## src/rtl/lc3_writeback_if.sv

```systemverilog
// LC3 writeback stage bus: execute results in, register read ports and flags out.
interface lc3_writeback_if #(
    parameter int unsigned DATA_W = 16,
    parameter int unsigned NREG   = 8
);
    localparam int unsigned AW = $clog2(NREG);

    logic [DATA_W-1:0] aluout;
    logic              alucarry;
    logic [DATA_W-1:0] memout;
    logic [DATA_W-1:0] pcout;
    logic [1:0]        select_writeback;
    logic              enable_writeback;
    logic [AW-1:0]     dr;
    logic [AW-1:0]     sr1;
    logic [AW-1:0]     sr2;
    logic [DATA_W-1:0] VSR1;
    logic [DATA_W-1:0] VSR2;
    logic [2:0]        psr;
    logic              carry_flag;
    logic              wb_illegal;

    // Upstream pipeline / decode side.
    modport master (
        output aluout, alucarry, memout, pcout, select_writeback, enable_writeback,
        output dr, sr1, sr2,
        input  VSR1, VSR2, psr, carry_flag, wb_illegal
    );

    // Writeback stage side.
    modport slave (
        input  aluout, alucarry, memout, pcout, select_writeback, enable_writeback,
        input  dr, sr1, sr2,
        output VSR1, VSR2, psr, carry_flag, wb_illegal
    );
endinterface

```

## src/rtl/lc3_writeback.sv

```systemverilog
// LC3 writeback stage: retires ALU/memory/PC result into the register file,
// updates NZP and carry, and serves the two decode read ports.
module lc3_writeback #(
    parameter int unsigned DATA_W = 16,
    parameter int unsigned NREG   = 8,
    parameter bit          BYPASS = 1'b1
) (
    input logic           clock,
    input logic           reset,
    lc3_writeback_if.slave wb
);
    localparam int unsigned AW = $clog2(NREG);

    localparam logic [1:0] SelAlu     = 2'd0;
    localparam logic [1:0] SelMem     = 2'd1;
    localparam logic [1:0] SelPc      = 2'd2;
    localparam logic [1:0] SelIllegal = 2'd3;

    localparam logic [2:0] PsrN = 3'b100;
    localparam logic [2:0] PsrZ = 3'b010;
    localparam logic [2:0] PsrP = 3'b001;

    logic [DATA_W-1:0] rf_q [NREG];
    logic [DATA_W-1:0] rf_d [NREG];
    logic [2:0]        psr_q, psr_d;
    logic              carry_q, carry_d;
    logic              illegal_q, illegal_d;

    logic [DATA_W-1:0] wr_data;
    logic              wr_en;
    logic              sel_illegal;

    // Result mux and write qualification.
    always_comb begin
        wr_data     = '0;
        sel_illegal = 1'b0;
        unique case (wb.select_writeback)
            SelAlu:     wr_data = wb.aluout;
            SelMem:     wr_data = wb.memout;
            SelPc:      wr_data = wb.pcout;
            SelIllegal: sel_illegal = 1'b1;
            default:    sel_illegal = 1'b1;
        endcase
        wr_en = wb.enable_writeback & ~sel_illegal;
    end

    // Next-state for register file, condition code, carry and illegal pulse.
    always_comb begin
        rf_d      = rf_q;
        psr_d     = psr_q;
        carry_d   = carry_q;
        illegal_d = wb.enable_writeback & sel_illegal;
        if (wr_en) begin
            rf_d[wb.dr] = wr_data;
            if (wr_data[DATA_W-1]) begin
                psr_d = PsrN;
            end else if (wr_data == '0) begin
                psr_d = PsrZ;
            end else begin
                psr_d = PsrP;
            end
            // Only ALU results carry a meaningful carry-out.
            if (wb.select_writeback == SelAlu) begin
                carry_d = wb.alucarry;
            end
        end
    end

    // State registers with synchronous active-low reset taking priority over writes.
    always_ff @(posedge clock) begin
        if (!reset) begin
            for (int i = 0; i < NREG; i++) begin
                rf_q[i] <= '0;
            end
            psr_q     <= PsrZ;
            carry_q   <= 1'b0;
            illegal_q <= 1'b0;
        end else begin
            rf_q      <= rf_d;
            psr_q     <= psr_d;
            carry_q   <= carry_d;
            illegal_q <= illegal_d;
        end
    end

    // Read ports, optionally forwarding the value being retired this cycle.
    generate
        if (BYPASS) begin : g_bypass
            always_comb begin
                wb.VSR1 = rf_q[wb.sr1];
                wb.VSR2 = rf_q[wb.sr2];
                if (wr_en && (wb.sr1 == wb.dr)) begin
                    wb.VSR1 = wr_data;
                end
                if (wr_en && (wb.sr2 == wb.dr)) begin
                    wb.VSR2 = wr_data;
                end
            end
        end else begin : g_no_bypass
            always_comb begin
                wb.VSR1 = rf_q[wb.sr1];
                wb.VSR2 = rf_q[wb.sr2];
            end
        end
    endgenerate

    assign wb.psr        = psr_q;
    assign wb.carry_flag = carry_q;
    assign wb.wb_illegal = illegal_q;

    // Condition code must always hold exactly one of N, Z, P.
    a_psr_onehot: assert property (@(posedge clock) disable iff (!reset) $onehot(psr_q));

    // The illegal pulse only follows an illegal strobe.
    a_illegal_cause: assert property (@(posedge clock) disable iff (!reset)
        illegal_q |-> $past(wb.enable_writeback && sel_illegal));

    logic unused_aw;
    assign unused_aw = ^AW;
endmodule

```

## src/flat_wrapper.sv

```systemverilog
// flat-port wrapper written by rule: the top's interface ports become plain ports
module lc3_writeback_flat 
#(
    parameter int unsigned DATA_W = 16,
    parameter int unsigned NREG   = 8,
    parameter bit          BYPASS = 1'b1
)
  (clock, reset, wb_aluout, wb_alucarry, wb_memout, wb_pcout, wb_select_writeback, wb_enable_writeback, wb_dr, wb_sr1, wb_sr2, wb_VSR1, wb_VSR2, wb_psr, wb_carry_flag, wb_wb_illegal);
  lc3_writeback_if #(.DATA_W(DATA_W), .NREG(NREG)) wb_i ();
  input logic clock;
  input logic reset;
  input wire logic [$bits(wb_i.aluout)-1:0] wb_aluout;
  input wire logic [$bits(wb_i.alucarry)-1:0] wb_alucarry;
  input wire logic [$bits(wb_i.memout)-1:0] wb_memout;
  input wire logic [$bits(wb_i.pcout)-1:0] wb_pcout;
  input wire logic [$bits(wb_i.select_writeback)-1:0] wb_select_writeback;
  input wire logic [$bits(wb_i.enable_writeback)-1:0] wb_enable_writeback;
  input wire logic [$bits(wb_i.dr)-1:0] wb_dr;
  input wire logic [$bits(wb_i.sr1)-1:0] wb_sr1;
  input wire logic [$bits(wb_i.sr2)-1:0] wb_sr2;
  output wire logic [$bits(wb_i.VSR1)-1:0] wb_VSR1;
  output wire logic [$bits(wb_i.VSR2)-1:0] wb_VSR2;
  output wire logic [$bits(wb_i.psr)-1:0] wb_psr;
  output wire logic [$bits(wb_i.carry_flag)-1:0] wb_carry_flag;
  output wire logic [$bits(wb_i.wb_illegal)-1:0] wb_wb_illegal;
  assign wb_i.aluout = wb_aluout;
  assign wb_i.alucarry = wb_alucarry;
  assign wb_i.memout = wb_memout;
  assign wb_i.pcout = wb_pcout;
  assign wb_i.select_writeback = wb_select_writeback;
  assign wb_i.enable_writeback = wb_enable_writeback;
  assign wb_i.dr = wb_dr;
  assign wb_i.sr1 = wb_sr1;
  assign wb_i.sr2 = wb_sr2;
  assign wb_VSR1 = wb_i.VSR1;
  assign wb_VSR2 = wb_i.VSR2;
  assign wb_psr = wb_i.psr;
  assign wb_carry_flag = wb_i.carry_flag;
  assign wb_wb_illegal = wb_i.wb_illegal;
  lc3_writeback #(.DATA_W(DATA_W), .NREG(NREG), .BYPASS(BYPASS)) u_core (.clock(clock), .reset(reset), .wb(wb_i));
endmodule
```

## config.mk

```make
export PLATFORM = asap7
export DESIGN_NAME = lc3_writeback_flat
export DESIGN_NICKNAME = d
export VERILOG_FILES = /design/src/rtl/lc3_writeback_if.sv /design/src/rtl/lc3_writeback.sv /design/src/flat_wrapper.sv
export SDC_FILE = /design/constraint.sdc
export NUM_CORES = 1
export LEC_CHECK = 0
export ABC_AREA = 1
export BUFFER_PORTS_ARGS = -buffer_cell BUFx4_ASAP7_75t_R
export CAP_MARGIN = 20
export CORE_MARGIN = 1.5
export CORE_UTILIZATION = 55
export CORNER = BC
export DETAILED_ROUTE_END_ITERATION = 8
export PLACE_DENSITY = 0.82
export SYNTH_ARGS = -nofsm -noshare
export SYNTH_HDL_FRONTEND = slang
export SYNTH_SLANG_ARGS = --single-unit
```

## constraint.sdc

```tcl
# times in ps, capacitances in fF
create_clock -name clock -period 170 [get_ports clock]
set_input_delay 0 -clock clock [delete_from_list [all_inputs] [get_ports clock]]
set_output_delay 0 -clock clock [all_outputs]
set_load 0.5 [all_outputs]
```

==> qor.csv <==
metric;value;unit
critical path's largest stage delay;42;ps
crit-path cells;AO21x1, AO21x1, AO21x1, NAND3x1, OA21x2, BUFx6f;
total gr overflow;0;
clk_skew;0;ps
CTS tree;done;
outcome;finished, violations left;
Finished Cell Area;154;sq um
Slew Limit Fails;0;
clk buf depth;2;
simple-gate area share of the yosys netlist;0.214;
Critical Path Sink Type;primary output;
Slew headroom;0.765;
failing checks;negative hold slack, negative setup slack;
crit-path max FO;3;
Initial Util;0.557;
Layout area overhead;20.0;%
crit share post-route;1.22;
placed insts;1247;
post-synthesis adder-cell area fraction;0;
area leader, netlist;DFFHQNx1;
routed vias/inst;7.97;
die height;18.3;um
n_diodes;0;
sequential area share after synthesis;0.301;
Post-Syn Instances;1073;
CTS Sinks;133;
share of the synthesized area in the top cell type;0.301;
Yosys reg bits;133;
worst slack, placed;-5.86;ps
Worst path slowest cell;DFFHQNx1;
asr flop ratio synth;0;
worst hold path class;primary input to register;
commonest cells in the synthesized netlist;258 x AO21x1, 181 x NAND2x1, 133 x DFFHQNx1, 130 x OA211x2, 69 x OAI21x1;
Total Nets Final;1291;
crit path buf inv count;1;
combinational family with the most area after synthesis;compound AO/OA/AOI/OAI gates;
RSZ-0062 raised after global routing;true;
most common cell in the netlist;AO21x1;
# rows;56;
WHS;-0.360;ps
DR vias;10800;
Final Hold Fails;2;
Placed Area;140;sq um
M4 wire len;496;um
final setup fails;32;
M3 wire len;1.65;mm
Worst path most repeated cell;AO21x1;
share of post-route cells with drive strength above 1;0.393;
Clock Latency Late Sink;61;ps
P per Cell Area;23200;mW/mm^2
Net Count, Synth;1136;
core area;231;sq um
routed len/inst;2.43;um
Crit Path Category;register to primary output;
Setup crit start kind;register;
crit-path leading delay family;compound AO/OA/AOI/OAI gates;
max_cap viols;0;
die width;18.3;um
post-synthesis xor/xnor area fraction;0.00498;
clk slew on worst S/H paths;12;ps
WP data arrival;207;ps
DR DRC count;0;
Warnings, synthesis;1;
maximum VDD drop;10.4;mV
H-tree levels;4;
Synth Flop Type;DFFHQNx1;
Synth area leaders;DFFHQNx1 30%, AO21x1 18%, NAND2x1 12%;
Slew @ Worst Pin;75.2;ps
highest clock rate;4.84;GHz
min Tclk post-route;207;ps
Yosys cell types;22;
largest net degree at the start of global routing;43;
first-pass GRT wire length;5.16;mm
Buffers on Ports;99;
GPL Wtd Cong;0.572;
number of global-route vias before repair;9669;
fin cells;1352;
CTS Buf Count;17;
Compound-Gate Fraction of Synth Area;0.383;
total design power;0.00358;W
Post-DRT Antenna Nets;0;
root buf cell;BUFx4;
Global Route Usage Sum;0.118;
PnR worst setup slack;-36.7;ps
HPWL Detailed;2.22;mm
critical path data required time;170;ps
Die Area;335;sq um
Pre-antenna DRT Iters;4;
Mean Syn Cell Area;0.120;sq um
Leakage;108;nW
IO Pins;100;
Mapped Area;129;sq um
wirelength, routed;3.29;mm
wire length on M2;1.07;mm
Detailed Route Iter0 Violations;299;
fillers;1141;
[path summary, 6_finish.rpt]
| path | start | to | slack, ps | cells past startpoint |
|---|---|---|---|---|
| setup reg to reg | u_core.rf_q[53]$_SDFFE_PN0P_ | u_core.rf_q[53]$_SDFFE_PN0P_ | 65 | 4 |
| hold / removal | reset | u_core.rf_q[38]$_SDFFE_PN0P_ | -0.4 | 3 |
| hold reg to reg | u_core.wb.psr[2]$_SDFFE_PN0P_ | u_core.wb.psr[2]$_SDFFE_PN0P_ | 52 | 2 |
| setup / recovery | u_core.rf_q[57]$_SDFFE_PN0P_ | wb_VSR1[9] | -37 | 6 |
[repair_timing]
| action | CTS | global route |
|---|---|---|
| resized for setup | 96 | 0 |
| setup buffers | 52 | 5 |
| endpoints found under the hold margin | 39 | 0 |
| pin swaps | 98 | 73 |
| endpoints found under the setup margin | 32 | 32 |
| hold buffers | 17 | 0 |
[logic make-up after synthesis]
group                     after synthesis
xor gates and xnor gates                4
and+or+nand+nor                       276
DFF                                   133
buffers and inverters                 169
AOI/OAI and AO/OA                     491
[layer usage]
metal | GRT usage | share of wire
M4 | 0.0465 | 0.15
M5 | 0.0252 | 0.023
M6 | 0.000364 | 0.00030
M2 | 0.260 | 0.32
M3 | 0.240 | 0.50
M7 | 0.000501 | 0.00030
[area by class of cell]
class                           count  area [sq um]  share of cell area
Clock buffer                       28          5.72              0.0370
Inverter                           65          3.40              0.0220
Clock inverter                      3         0.219             0.00142
Timing Repair Buffer              240          25.5               0.165
Multi-Input combinational cell    771          77.5               0.502
Tap cell                          112          3.27              0.0212
Sequential cell                   133          38.8               0.251
[flip-flops by register name (all words and copies together), names as in the netlist]
signal and cells:
u_core.rf_q 128, u_core.wb.wb_illegal 1, u_core.wb.psr 3, u_core.wb.carry_flag 1
[power by group]
group / total (W) / internal, W / switching, W / leakage (nW)
Sequential: 0.00127 / 0.00124 / 0.0000342 / 21.8
Clock: 0.00144 / 0.000941 / 0.000501 / 5.57
Combinational: 0.000869 / 0.000456 / 0.000413 / 80.4
[stage by stage]
step           utilization  setup TNS (ps)
6_report             0.668            -997
5_1_grt              0.668           -1213
4_1_cts              0.666           -1029
3_5_place_dp         0.607            -238
3_3_place_gp         0.607            -111
2_1_floorplan            -               0
[placed cells by master, fill, tap and decap left out, types with 35 or more instances in the layout]
master / Yosys / routed
AO21x1: 258 / 258
NAND2x1: 181 / 181
DFFHQNx1: 133 / 133
OA211x2: 130 / 130
BUFx3: 13 / 91
OAI21x1: 69 / 69
BUFx4: 0 / 68
BUFx6f: 23 / 65
NAND3x1: 43 / 43
INVx2: 3 / 35
[worst min-delay path, cell delays in order]
cell and delay, ps:
BUFx2 10, BUFx4 30, OA211x2 22
Note: power is estimated with default switching activity, not from simulation.
